[src/rtl/ud_cnt_mod.sv]
// Parametrised up/down counter with modulo limit, step size, wrap/saturate mode,
// clear/load controls and boundary-event flags.
module ud_cnt_mod #(
  parameter int              WIDTH    = 16,
  parameter logic [WIDTH-1:0] MAX_VAL = {WIDTH{1'b1}},
  parameter int              STEP_W   = 4,
  parameter bit              SAT_MODE = 1'b0
) (
  input  logic              i_clk,
  input  logic              i_rstn,
  input  logic              i_clr,
  input  logic              i_load,
  input  logic [WIDTH-1:0]  i_ld_val,
  input  logic              i_en,
  input  logic              i_ud,
  input  logic [STEP_W-1:0] i_step,
  output logic [WIDTH-1:0]  o_cnt,
  output logic              o_evt,
  output logic              o_ovf,
  output logic              o_udf,
  output logic              o_at_max,
  output logic              o_at_min
);

  localparam logic [WIDTH-1:0] ONE_W = WIDTH'(1);

  logic [WIDTH-1:0] cnt_q, cnt_d;
  logic             evt_q, evt_d;
  logic             ovf_q, ovf_d;
  logic             udf_q, udf_d;

  logic [WIDTH-1:0] step_w;
  logic [WIDTH-1:0] ld_clamped;
  logic             up_carry;
  logic [WIDTH-1:0] up_lo;
  logic             up_over;
  logic [WIDTH-1:0] up_wrap;
  logic             dn_under;
  logic [WIDTH-1:0] dn_diff;
  logic [WIDTH-1:0] dn_wrap;

  assign step_w     = WIDTH'(i_step);
  assign ld_clamped = (i_ld_val > MAX_VAL) ? MAX_VAL : i_ld_val;

  // The carry is the extra bit of the WIDTH+1 sum; the wrapped results fit in WIDTH bits.
  assign {up_carry, up_lo} = {1'b0, cnt_q} + {1'b0, step_w};
  assign up_over  = up_carry | (up_lo > MAX_VAL);
  assign up_wrap  = up_lo - MAX_VAL - ONE_W;
  assign dn_under = step_w > cnt_q;
  assign dn_diff  = cnt_q - step_w;
  assign dn_wrap  = MAX_VAL - (step_w - cnt_q - ONE_W);

  always_comb begin
    cnt_d = cnt_q;
    evt_d = 1'b0;
    ovf_d = ovf_q;
    udf_d = udf_q;
    if (i_clr) begin
      cnt_d = '0;
      ovf_d = 1'b0;
      udf_d = 1'b0;
    end else if (i_load) begin
      cnt_d = ld_clamped;
    end else if (i_en) begin
      if (i_ud) begin
        if (up_over) begin
          evt_d = 1'b1;
          ovf_d = 1'b1;
          cnt_d = SAT_MODE ? MAX_VAL : up_wrap;
        end else begin
          cnt_d = up_lo;
        end
      end else begin
        if (dn_under) begin
          evt_d = 1'b1;
          udf_d = 1'b1;
          cnt_d = SAT_MODE ? '0 : dn_wrap;
        end else begin
          cnt_d = dn_diff;
        end
      end
    end
  end

  always_ff @(posedge i_clk or negedge i_rstn) begin
    if (!i_rstn) begin
      cnt_q <= '0;
      evt_q <= 1'b0;
      ovf_q <= 1'b0;
      udf_q <= 1'b0;
    end else begin
      cnt_q <= cnt_d;
      evt_q <= evt_d;
      ovf_q <= ovf_d;
      udf_q <= udf_d;
    end
  end

  assign o_cnt    = cnt_q;
  assign o_evt    = evt_q;
  assign o_ovf    = ovf_q;
  assign o_udf    = udf_q;
  assign o_at_max = (cnt_q == MAX_VAL);
  assign o_at_min = (cnt_q == '0);

endmodule
[config.mk]
export PLATFORM = ihp-sg13g2
export DESIGN_NAME = ud_cnt_mod
export DESIGN_NICKNAME = d
export VERILOG_FILES = /design/src/rtl/ud_cnt_mod.sv
export SDC_FILE = /design/constraint.sdc
export NUM_CORES = 1
export LEC_CHECK = 0
export BUFFER_PORTS_ARGS = -buffer_cell sg13g2_buf_1
export CAP_MARGIN = 30
export CORE_UTILIZATION = 55
export CTS_CLUSTER_DIAMETER = 50
export CTS_CLUSTER_SIZE = 5
export DETAILED_ROUTE_END_ITERATION = 10
export GPL_TIMING_DRIVEN = 0
export HOLD_SLACK_MARGIN = 0.02
export PLACE_DENSITY = 0.81
export SKIP_LAST_GASP = 1
export SLEW_MARGIN = 0
export SYNTH_ARGS = -nofsm -noshare
export SYNTH_HDL_FRONTEND = slang
export SYNTH_SLANG_ARGS = --single-unit
[constraint.sdc]
create_clock -name i_clk -period 1.9 [get_ports i_clk]
set_clock_uncertainty 0.2 [all_clocks]
set_input_delay 0 -clock i_clk [delete_from_list [all_inputs] [get_ports i_clk]]
set_output_delay 0 -clock i_clk [all_outputs]
set_load 0.005 [all_outputs]
**Word level (Yosys, flattened, before mapping)**

Index checks and enable logic that the tools add are counted.

- Add/subtract/negate cells: 7
- Equality and inequality tests: 3
- $lt $le $gt $ge: 1
- Reduce and logical (&&, ||, !) cells: 8
- Multiplexer cells: 22

Operators by type and width:

| kind | count |
|---|---|
| 2-to-1 mux 16 bit | 6 |
| subtractor 16 x 1 -> 16 bit (second input constant) | 2 |
| adder 16 x 4 -> 17 bit | 1 |
| equality test 16 bit (second input constant) | 1 |
| > comparator 4 x 16 -> 1 bit | 1 |
| logical NOT 16 bit | 1 |
| 2-to-1 mux 1 bit | 16 |
| subtractor 16 bit (first input constant) | 1 |
| subtractor 16 bit (second input constant) | 1 |
| subtractor 16 x 4 -> 16 bit | 1 |
| subtractor 4 x 16 -> 16 bit | 1 |
| AND reduction 4 bit | 2 |
| nonzero test 2 bit | 4 |
| inequality test 2 bit (second input constant) | 2 |
| nonzero test 3 bit | 1 |

- Output and inout bits: 21
- Bits in registers: 19
- Input port bits: 26
- Word-level logic and storage cells: 45

**Longest topological paths before layout**

Gate-level depths: netlist (run 1).

- Depth in word-level cells: 8
- Gate-level depth with buffers: 8
- Depth with buffers taken out: 7

**Worst setup path before layout (run 1)**

OpenSTA, ideal clock, no wires.

- Kind: flip-flop to flip-flop
- Start: register cnt_q[4], in the netlist o_cnt[4]
- End: register cnt_q[14], in the netlist o_cnt[14]
- Data arrival time: 1.187 ns
- Required time: 1.579 ns
- Slack: 0.392 ns
- Cell stages (with the launch flop): 9
- Path buffers: 1
- Period minus slack after synthesis: 1.508 ns
- Path through: dfrbpq_1 -> buf_8 -> and4_1 -> and4_2 -> and4_1 -> and2_1 -> a22oi_1 -> mux2_1 -> nand2b_1

- Longest elaborated chain between the ends: 8

RTL lines:

| what | line | text |
|---|---|---|
| from (decl) | 27 | `logic [WIDTH-1:0] cnt_q, cnt_d;` |
| from (signal assigned) | 92 | `cnt_q <= cnt_d;` |
| subtractor 4 x 16 -> 16 bit or adder 16 x 4 -> 17 bit (tied branches) | 51, 46 |  |
| subtractor 16 x 1 -> 16 bit or subtractor 16 bit (tied branches) | 51, 48 |  |
| subtractor 16 bit or subtractor 16 x 1 -> 16 bit (tied branches) | 51, 48 |  |
| 2-to-1 mux 16 bit (on tied branches) | 74, 66 |  |
| 2-to-1 mux 16 bit * | 65 | `if (i_ud) begin` |
| 2-to-1 mux 16 bit * | 64 | `end else if (i_en) begin` |
| 2-to-1 mux 16 bit * | 62 | `end else if (i_load) begin` |
| 2-to-1 mux 16 bit * | 58 | `if (i_clr) begin` |

Every way passes the cells marked *; elsewhere a longest branch is shown, timed or not. The select of a mux whose other input is x is not followed.
A chain may end at the register's enable or synchronous reset.

**Worst setup path in the final report (run 1)**

- Start: register cnt_q[1], in the netlist o_cnt[1]
- End: register cnt_q[2], in the netlist o_cnt[2]

The elaborated chain is that of the path after synthesis.

==> results.yml, run 1 <==
outcome:
  status: "complete, no violations"
routing:
  metal3WireLength_um: 3520
  avgRoutedWirePerCell_um: 24.4
  vias: 2176
  final_antenna_net_count: 0
  dr.max_layer_used: "Metal5"
  first_iter_violations: 253
  vias_per_cell: 6.42
  route.detailed.drc: 0
  detailroute.wirelength.metal4_um: 880
  metal2_wire_length_um: 3870
  drt_wl_total_um: 8280
  detail_route.first_pass.iterations: 4
timing:
  layout_min_cycle_time_ps: 1820
  unrepaired_setup_endpoints_after_global_routing: "false"
  number_of_max_fanout_violations_in_the_final_report: 0
  fmax_mhz: 549
  slew_headroom_pct: 88.4
  least_margin_pin_slew_ps: 292
  final-max-slew-violation-count: 0
  period_share_pct: 95.9
  setup_tns_ps: 0
  hold_viol_final: 0
  final-setup-viol-count: 0
critical_path:
  worst-path-stages: 9
  r2r_end: "o_cnt[2]$_DFFE_PN0P_"
  timing.rr.start: "o_cnt[1]$_DFFE_PN0P_"
  path_cells: "buf_8 > buf_2 > nor2b_1 > o21ai_1 > o21ai_1 > xnor2_1 > a21oi_1 > nor4_1 > dlygate4sd3_1"
  cells_on_worst_reg2reg_path: 9
  timing.critical_path.to_type: "flop"
  setup.worst_path.end: "o_cnt[2]$_DFFE_PN0P_"
  critPathLaunchType: "flop"
  worst_setup_path_startpoint: "o_cnt[1]$_DFFE_PN0P_"
  crit_arrival_ps: 1700
  cpMostUsedCell: "sg13g2_o21ai_1"
  cp_top_family: "buffers and inverters"
  worst_case_register_to_register_setup_slack_ps: 80
  cp_max_fo: 8
  worst-path-buf-inv: 3
  worst_path_max_delay_cell: "sg13g2_dlygate4sd3_1"
  cpPeakStageDelay_ps: 400
  path_class: "reg2reg"
  timing.critical_path.required_ps: 1780
cts:
  cts_bufs_inserted: 5
  htree_num_levels: 2
  tritoncts_num_sinks: 19
  tritoncts_clock_tree: "built"
  clockBufferDepth: 2
  cts_root_buf: "sg13g2_buf_4"
  worstSkewPairLatency_ps: 190
  clk_pin_slew_ps: 50
pwr:
  finalPower_mw: 1.08
  maximum_vdd_drop_v: 0.00455
  p_leak_nw: 103
  p_per_area_nw_per_um2: 258
global_routing:
  first_global_vias: 2118
  groute.usage.overall_pct: 9.72
  wire_length_of_the_first_global_routing_pass_um: 13500
  antenna_found_initial: 0
  grt_start_max_net_pins: 9
  grt_remaining_overflow: 0
synthesis:
  area_fraction_in_and_or_nand_and_nor_cells_after_synthesis_pct: 34.7
  warnings_synthesis: 1
  synth_cell_types: 33
  netlist_instances: 240
  post_synth_mux_area_share_pct: 1.73
  postSynthNetCount: 266
  sequential_element_share_of_the_synthesized_area_pct: 29.5
  post_synth_xor_area_fraction_pct: 5.06
  synth_compound_area_share_pct: 20.7
  post_synth.cell_area_avg_um2: 13.1
  synthesis.area_um2: 3150
  synth_comb_area_leader: "simple AND/OR/NAND/NOR gates"
  synth.ff_latch_count: 19
floorplan:
  total_die_area_um2: 12300
  core_area_um2: 5410
  chipWidth_um: 111
  die-height_um: 111
  placement_rows: 19
  initial_utilization_pct: 58.3
  tap_cells: 0
  ios: 47
finish:
  synthToLayoutAreaGrowth_pct: 33.1
  drive_above_1_share_pct: 7.08
  post-route-cell-area_um2: 4200
  antenna-diode-count: 0
  nets: 366
  num-fill-cells: 257
placement:
  post_dp_area_um2: 3590
  routabilityCongestion: 0.494
  dp_hpwl_um: 6160
  place.port_buffers: 44
job:
  cap_viol_max_count: 0
worst_hold_path:
  timing.hold.worst.class: "in2reg"
-- worst min-delay path: cells and delay by family --
kind	cells	cell delay (ps)
compound gates	1	50
buf+inv	2	150
simple gates	2	200
-- cell families after synthesis --
group | count (synthesis)
AND/OR/NAND/NOR | 117
XOR/XNOR | 11
multiplexers | 3
buffers and inverters | 26
AO/OA/AOI/OAI | 64
flip-flops | 19
-- timing repair --
action	CTS	global route
setup buffers	1	2
hold endpoints to repair	21	0
endpoints found under the setup margin	1	13
resized for setup	0	5
pin swaps	1	1
hold buffers	30	0
-- per-layer routing --
metal	vias up	track usage [%]
Metal1	1095	-
Metal2	936	24.8
Metal3	141	14.7
Metal4	4	0.824
Metal5	-	0
-- registers in the layout, summed over array words and instances, names as in the netlist --
register  flops
o_udf         1
o_cnt        16
o_ovf         1
o_evt         1
-- cell type report --
class	count	area (µm²)	share of cell area [%]
plain buffers	12	183	4.36
inverters	14	78.0	1.86
flip-flops and latches	19	931	22.2
multi-input cells	195	1980	47.1
clock inverters	1	5.44	0.130
repair buffers	93	953	22.7
clock buffers	5	72.6	1.73
-- power by group --
| group | internal (mW) | switching, mW | total (mW) |
|---|---|---|---|
| clock | 0.0984 | 0.0940 | 0.192 |
| combinational | 0.141 | 0.152 | 0.294 |
| sequential | 0.574 | 0.0241 | 0.598 |
| total | 0.814 | 0.270 | 1.08 |
-- through the flow --
stage / hold WS (ps) / util (%) / std cells / setup WS [ps]
2_1_floorplan: -103 / - / 240 / 392
3_3_place_gp: -23.0 / 64.2 / 284 / 183
3_5_place_dp: -18.5 / 66.3 / 300 / 4.44
4_1_cts: 32.1 / 76.9 / 337 / 34.9
5_1_grt: 77.4 / 77.6 / 339 / 6.82
6_report: 65.8 / 77.6 / 339 / 78.8
-- cell usage in the layout (no fill, tap or decap), types with 3 or more instances in the layout --
cell / netlist / final
sg13g2_a21o_1: 3 / 3
sg13g2_a21oi_1: 25 / 23
sg13g2_a21oi_2: 1 / 3
sg13g2_a221oi_1: 7 / 7
sg13g2_a22oi_1: 10 / 10
sg13g2_and2_1: 5 / 5
sg13g2_and3_1: 5 / 5
sg13g2_and4_1: 4 / 4
sg13g2_buf_1: 5 / 65
sg13g2_buf_2: 0 / 3
sg13g2_buf_4: 2 / 7
sg13g2_buf_8: 5 / 5
sg13g2_dfrbpq_1: 19 / 19
sg13g2_dlygate4sd3_1: 0 / 30
sg13g2_inv_1: 13 / 14
sg13g2_mux2_1: 3 / 3
sg13g2_nand2_1: 19 / 18
sg13g2_nand2b_1: 4 / 4
sg13g2_nand3_1: 15 / 15
sg13g2_nand4_1: 6 / 6
sg13g2_nor2_1: 20 / 20
sg13g2_nor2b_1: 6 / 6
sg13g2_nor3_1: 14 / 14
sg13g2_nor4_1: 7 / 7
sg13g2_o21ai_1: 18 / 18
sg13g2_or2_1: 3 / 3
sg13g2_xnor2_1: 5 / 5
sg13g2_xor2_1: 6 / 6
-- worst min-delay path by stage --
stage	start	to	slack [ps]	cells after the start
after floorplan	i_rstn	o_cnt[0]$_DFFE_PN0P_	-100	0
after global placement	i_ld_val[2]	o_cnt[2]$_DFFE_PN0P_	-20	3
after detailed placement	i_ld_val[13]	o_cnt[13]$_DFFE_PN0P_	-20	3
after CTS	i_load	o_cnt[9]$_DFFE_PN0P_	30	5
after global routing	i_load	o_cnt[9]$_DFFE_PN0P_	80	5
final	i_load	o_cnt[9]$_DFFE_PN0P_	70	5
-- cells in the mapped netlist, drive strengths merged --
cell type	number	area, µm²
nor3	14	127
or2	3	27.2
nor4	7	76.2
dfrbpq	19	931
buf	12	183
mux2	3	54.4
nand2b	4	36.3
nand4	6	65.3
nand2	20	149
or4	2	29.0
inv	14	78.0
nand3b	1	12.7
o21ai	18	163
a22oi	10	108
and3	5	63.5
nor2	21	156
nand3	15	136
xnor2	5	72.6
a221oi	7	102
or3	2	25.4
and2	5	45.4
and4	6	90.7
a21oi	26	241
a21o	3	38.1
xor2	6	87.1
nor2b	6	54.4
Note: power is estimated with default switching activity, not from simulation.
==> inputs of run 2 (changes only) <==
ABC_AREA = 1   (was unset)
PLACE_DENSITY = 0.82   (was 0.81)
==> results.yml, run 2 <==
synthesis:
  synthesis.area_um2: 2880
  synth.top_cells.by_count: "38 x sg13g2_nand2_1, 36 x sg13g2_a21oi_1, 35 x sg13g2_nand3_1"
  netlist.area_leader.share_pct: 32.3
  synth_cell_types: 27
  synth.ff_latch_count: 19
  synth_top_flop_cell: "sg13g2_dfrbpq_1"
  synthMostInstantiatedCell: "sg13g2_nand2_1"
  synth_top_area_cell: "sg13g2_dfrbpq_1"
  postSynthNetCount: 270
  synth.area.top_cells: "sg13g2_dfrbpq_1 32%, sg13g2_a21oi_1 11%, sg13g2_nand3_1 11%, sg13g2_nand2_1 9.6%, sg13g2_nor2_1 5.8%"
  post_synth.cell_area_avg_um2: 11.8
  warnings_synthesis: 1
  sequential_element_share_of_the_synthesized_area_pct: 32.3
  netlist_instances: 244
job:
  cap_viol_max_count: 0
critical_path:
  worst_path_max_delay_cell: "sg13g2_dlygate4sd3_1"
  cpPeakStageDelay_ps: 380
  timing.critical_path.to_type: "flop"
  cp_top_family: "buffers and inverters"
  worst_case_register_to_register_setup_slack_ps: 260
  timing.critical_path.required_ps: 1780
  timing.rr.start: "o_cnt[1]$_DFFE_PN0P_"
  worst-path-buf-inv: 5
  cpMostUsedCell: "sg13g2_buf_1"
  worst_setup_path_startpoint: "i_clr"
  path_class: "in2reg"
  cp_max_fo: 8
  cells_on_worst_reg2reg_path: 12
  crit_arrival_ps: 1590
  r2r_end: "o_udf$_DFFE_PN0P_"
  worst-path-stages: 8
  setup.worst_path.end: "o_cnt[1]$_DFFE_PN0P_"
  path_cells: "dlygate4sd3_1 > buf_1 > nor2_2 > buf_1 > buf_1 > a21oi_1 > a22oi_1 > dlygate4sd3_1"
  critPathLaunchType: "primary input"
global_routing:
  groute.usage.overall_pct: 9.18
  first_global_vias: 1883
  antenna_found_initial: 0
  wire_length_of_the_first_global_routing_pass_um: 11500
  grt_start_max_net_pins: 9
  grt_remaining_overflow: 0
timing:
  hold_viol_final: 0
  unrepaired_setup_endpoints_after_global_routing: "false"
  number_of_max_fanout_violations_in_the_final_report: 0
  setup_tns_ps: 0
  final-setup-viol-count: 0
  fmax_mhz: 585
  least_margin_pin_slew_ps: 299
  slew_headroom_pct: 88.1
  period_share_pct: 90.0
  final-max-slew-violation-count: 0
  layout_min_cycle_time_ps: 1710
floorplan:
  tap_cells: 0
  placement_rows: 18
  ios: 47
  die-height_um: 107
  core_area_um2: 4900
  chipWidth_um: 107
  initial_utilization_pct: 58.7
  total_die_area_um2: 11500
routing:
  detailroute.wirelength.metal4_um: 372
  detail_route.first_pass.iterations: 4
  avgRoutedWirePerCell_um: 21.6
  drt_wl_total_um: 7090
  metal2_wire_length_um: 3490
  route.detailed.drc: 0
  vias: 1939
  vias_per_cell: 5.89
  final_antenna_net_count: 0
  first_iter_violations: 114
  dr.max_layer_used: "Metal5"
  metal3WireLength_um: 3210
finish:
  drive_above_1_share_pct: 8.51
  mostFrequentLayoutCell: "sg13g2_buf_1"
  num-fill-cells: 240
  largest_register_ffs: 16
  layout.cells.most_common_list: "59 x sg13g2_buf_1, 38 x sg13g2_nand2_1, 36 x sg13g2_a21oi_1"
  combined_area_of_the_multi_input_logic_cells_um2: 1730
  nets: 356
  post-route-cell-area_um2: 3750
  antenna-diode-count: 0
  area.sequential_um2: 931
  synthToLayoutAreaGrowth_pct: 30.5
placement:
  routabilityCongestion: 0.493
  place.port_buffers: 45
  post_dp_area_um2: 3280
  dp_hpwl_um: 5350
outcome:
  status: "complete, no violations"
cts:
  tritoncts_num_sinks: 19
  clk_pin_slew_ps: 50
  tritoncts_clock_tree: "built"
  post-cts-setup-buffers: 0
  cts_root_buf: "sg13g2_buf_4"
  clockBufferDepth: 2
  cts_bufs_inserted: 5
  worstSkewPairLatency_ps: 190
  htree_num_levels: 2
pwr:
  p_per_area_nw_per_um2: 285
  finalPower_mw: 1.07
  maximum_vdd_drop_v: 0.00352
  p_leak_nw: 93.3
worst_hold_path:
  timing.hold.worst.class: "in2reg"
  holdPathStages: 5
==> run 2: cell types whose count changed after synthesis, sizes merged, moves of 6 or more <==
cell,change
a21oi,+13
a221oi,-7
and4,-6
buf,-6
inv,+14
nand2,+29
nand2b,+10
nand3,+20
nor3,-10
o21ai,-14
xor2,-6
==> run 2: through the flow <==
step	utilization, %	setup WS [ps]	hold WS, ps	instances
3_3_place_gp	65.4	317	-26.8	289
3_5_place_dp	66.9	284	-20.8	299
2_1_floorplan	-	513	-147	244
6_report	76.6	189	83.6	329
5_1_grt	76.6	101	109	329
4_1_cts	76.5	85.3	77.2	329
==> run 2: logic make-up after synthesis <==
group                  after synthesis  share of synthesized area [%]
AO/OA/AOI/OAI                       51                           17.3
XOR/XNOR                             3                           1.51
buffers and inverters               34                           7.69
flip-flops                          19                           32.3
AND/OR/NAND/NOR                    137                           41.2
==> run 2: layout make-up <==
cell class,instances,area share [%]
inverter,28,4.25
sequential,19,24.8
multi-input combinational,191,46.2
clock inverter,1,0.145
timing repair buffer,79,21.1
buffer,6,1.64
clock buffer,5,1.93
==> run 2: timing repair <==
| item | 4_1_cts | 5_1_grt |
|---|---|---|
| hold endpoints to repair | 22 | 0 |
| gates resized for setup | 0 | 2 |
| endpoints found under the setup margin | 0 | 2 |
| hold buffers | 24 | 0 |
==> run 2: worst reg2reg max path, stage delays in order (launching register included) <==
cell and delay, ps:
sg13g2_dfrbpq_1 230, sg13g2_inv_4 50, sg13g2_nand2_2 50, sg13g2_nand2_1 90, sg13g2_nand2_2 50, sg13g2_nand2_2 60
sg13g2_nand2_2 40, sg13g2_nand3_1 120, sg13g2_a21oi_2 200, sg13g2_nand2_2 110, sg13g2_nor2_2 80, sg13g2_nand3_1 140
sg13g2_a21oi_1 90
==> run 2: where the power goes <==
group | switching [mW] | internal (mW)
Combinational | 0.142 | 0.117
Sequential | 0.0309 | 0.583
Clock | 0.0962 | 0.0983
Total | 0.270 | 0.799
==> run 2: per-layer routing <==
| layer | vias up | track usage, % |
|---|---|---|
| Metal3 | 66 | 14.8 |
| Metal4 | 2 | 0 |
| Metal1 | 1007 | - |
| Metal2 | 864 | 22.8 |
| Metal5 | - | 0 |
==> run 2: worst min-delay path by stage <==
stage                            end        start
2_1_floorplan        o_evt$_DFF_PN0_        i_clr
3_3_place_gp       o_udf$_DFFE_PN0P_        i_clr
3_5_place_dp    o_cnt[0]$_DFFE_PN0P_  i_ld_val[0]
4_1_cts        o_cnt[12]$_DFFE_PN0P_         i_ud
5_1_grt        o_cnt[12]$_DFFE_PN0P_         i_ud
6_report       o_cnt[12]$_DFFE_PN0P_         i_ud
==> inputs of run 3 (changes only) <==
SETUP_SLACK_MARGIN = 0.3   (was unset)
==> results.yml, run 3 (synthesis gave the netlist of run 2 again) <==
routing:
  first_iter_violations: 146
  metal2_wire_length_um: 3630
  vias_per_cell: 5.82
  avgRoutedWirePerCell_um: 21.7
  route.detailed.drc: 0
  detail_route.first_pass.iterations: 4
  drt_wl_total_um: 7410
  metal3WireLength_um: 3430
  detailroute.wirelength.metal4_um: 355
  final_antenna_net_count: 0
  vias: 1989
finish:
  mostFrequentLayoutCell: "sg13g2_buf_1"
  synthToLayoutAreaGrowth_pct: 37.5
  nets: 369
  drive_above_1_share_pct: 11.4
  combined_area_of_the_multi_input_logic_cells_um2: 1750
  num-fill-cells: 210
  post_layout_nonfiller_instances: 342
  post-route-cell-area_um2: 3960
  final_util_pct: 80.7
  antenna-diode-count: 0
  layout.cells.most_common_list: "62 x sg13g2_buf_1, 37 x sg13g2_nand2_1, 36 x sg13g2_a21oi_1"
  largest_register_ffs: 16
  area.sequential_um2: 936
critical_path:
  cpPeakStageDelay_ps: 210
  timing.critical_path.to_type: "flop"
  worst_path_max_delay_cell: "sg13g2_dfrbpq_2"
  cp_top_family: "simple AND/OR/NAND/NOR gates"
  crit_arrival_ps: 1390
  path_cells: "inv_4 > nand2_2 > nand2_2 > nand2_2 > nand2_2 > nand2_2 > nand3_1 > a21oi_2 > buf_8 > nand2_2 > nor2_2 > nand3_1 > a21oi_1"
  critPathLaunchType: "flop"
  cp_max_fo: 8
  timing.critical_path.required_ps: 1770
  cpMostUsedCell: "sg13g2_nand2_2"
  worst-path-buf-inv: 2
  path_class: "reg2reg"
cts:
  tritoncts_clock_tree: "built"
  cts_bufs_inserted: 5
  htree_num_levels: 2
  tritoncts_num_sinks: 19
  cts_root_buf: "sg13g2_buf_4"
  clockBufferDepth: 2
  clk_pin_slew_ps: 50
  worstSkewPairLatency_ps: 190
placement:
  dpl.cell_count: 299
  place.port_buffers: 45
  dpl_worst_slack_ps: 284
  post_dp_area_um2: 3280
  dp_hpwl_um: 5350
  routabilityCongestion: 0.493
timing:
  final-max-slew-violation-count: 0
  period_share_pct: 80.1
  setup_tns_ps: 0
  fmax_mhz: 657
  layout_min_cycle_time_ps: 1520
  postLayoutSetupSlackWorst_ps: 378
  hold_viol_final: 0
  whs_ps: 22.7
  unrepaired_setup_endpoints_after_global_routing: "true"
  number_of_max_fanout_violations_in_the_final_report: 0
  least_margin_pin_slew_ps: 266
  slew_headroom_pct: 89.4
  final-setup-viol-count: 0
floorplan:
  die-height_um: 107
  initial_utilization_pct: 58.7
  core_area_um2: 4900
  chipWidth_um: 107
  ios: 47
  total_die_area_um2: 11500
  tap_cells: 0
  placement_rows: 18
pwr:
  p_leak_nw: 87.5
  p_per_area_nw_per_um2: 278
  finalPower_mw: 1.10
  maximum_vdd_drop_v: 0.00325
global_routing:
  grt_remaining_overflow: 0
  first_global_vias: 1936
  wire_length_of_the_first_global_routing_pass_um: 11600
  groute.usage.overall_pct: 9.22
  antenna_found_initial: 0
  grt_start_max_net_pins: 9
worst_hold_path:
  timing.hold.worst.class: "in2reg"
outcome:
  status: "complete, no violations"
job:
  cap_viol_max_count: 0
-- run 3: final timing paths --
check                                startpoint                    end  slack (ps)  cells past startpoint
max                        o_cnt[1]$_DFFE_PN0P_        o_evt$_DFF_PN0_         380                     13
min                                        i_ud  o_cnt[12]$_DFFE_PN0P_          20                      5
max reg2reg                o_cnt[1]$_DFFE_PN0P_        o_evt$_DFF_PN0_         380                     13
min reg2reg                   o_ovf$_DFFE_PN0P_      o_ovf$_DFFE_PN0P_         100                      2
max in group asynchronous                i_rstn   o_cnt[4]$_DFFE_PN0P_         830                      4
min in group asynchronous                i_rstn   o_cnt[3]$_DFFE_PN0P_         330                      3
-- run 3: worst reg2reg max path, stage by stage, from the launching register on --
cell and delay, ps:
sg13g2_dfrbpq_2 210, sg13g2_inv_4 30, sg13g2_nand2_2 50, sg13g2_nand2_2 70
sg13g2_nand2_2 40, sg13g2_nand2_2 60, sg13g2_nand2_2 40, sg13g2_nand3_1 120
sg13g2_a21oi_2 100, sg13g2_buf_8 100, sg13g2_nand2_2 60, sg13g2_nor2_2 80
sg13g2_nand3_1 140, sg13g2_a21oi_1 100
-- run 3: layer usage --
layer / GRT usage, % / part of all wire, %
Metal5: 0 / 0
Metal2: 22.4 / 49
Metal3: 15.3 / 46
Metal4: 0 / 4.8
-- run 3: final cells by class --
| cell class | count | share of cell area (%) |
|---|---|---|
| sequential | 19 | 23.7 |
| inverter | 28 | 4.13 |
| multi-input combinational | 191 | 44.3 |
| clock inverter | 1 | 0.138 |
| clock buffer | 5 | 1.83 |
| buffer | 6 | 1.56 |
| timing repair buffer | 92 | 24.4 |
-- run 3: timing repair --
action / in CTS / in global routing
pin swaps: 2 / 5
gates resized for setup: 0 / 12
hold buffers: 30 / 0
endpoints found under the setup margin: 5 / 18
endpoints found under the hold margin: 22 / 0
setup buffers: 1 / 6
-- run 3: power by group --
group	switching [mW]	internal, mW	total (mW)
clock network	0.0958	0.0983	0.194
registers	0.0314	0.585	0.616
logic	0.152	0.136	0.288
total	0.279	0.819	1.10
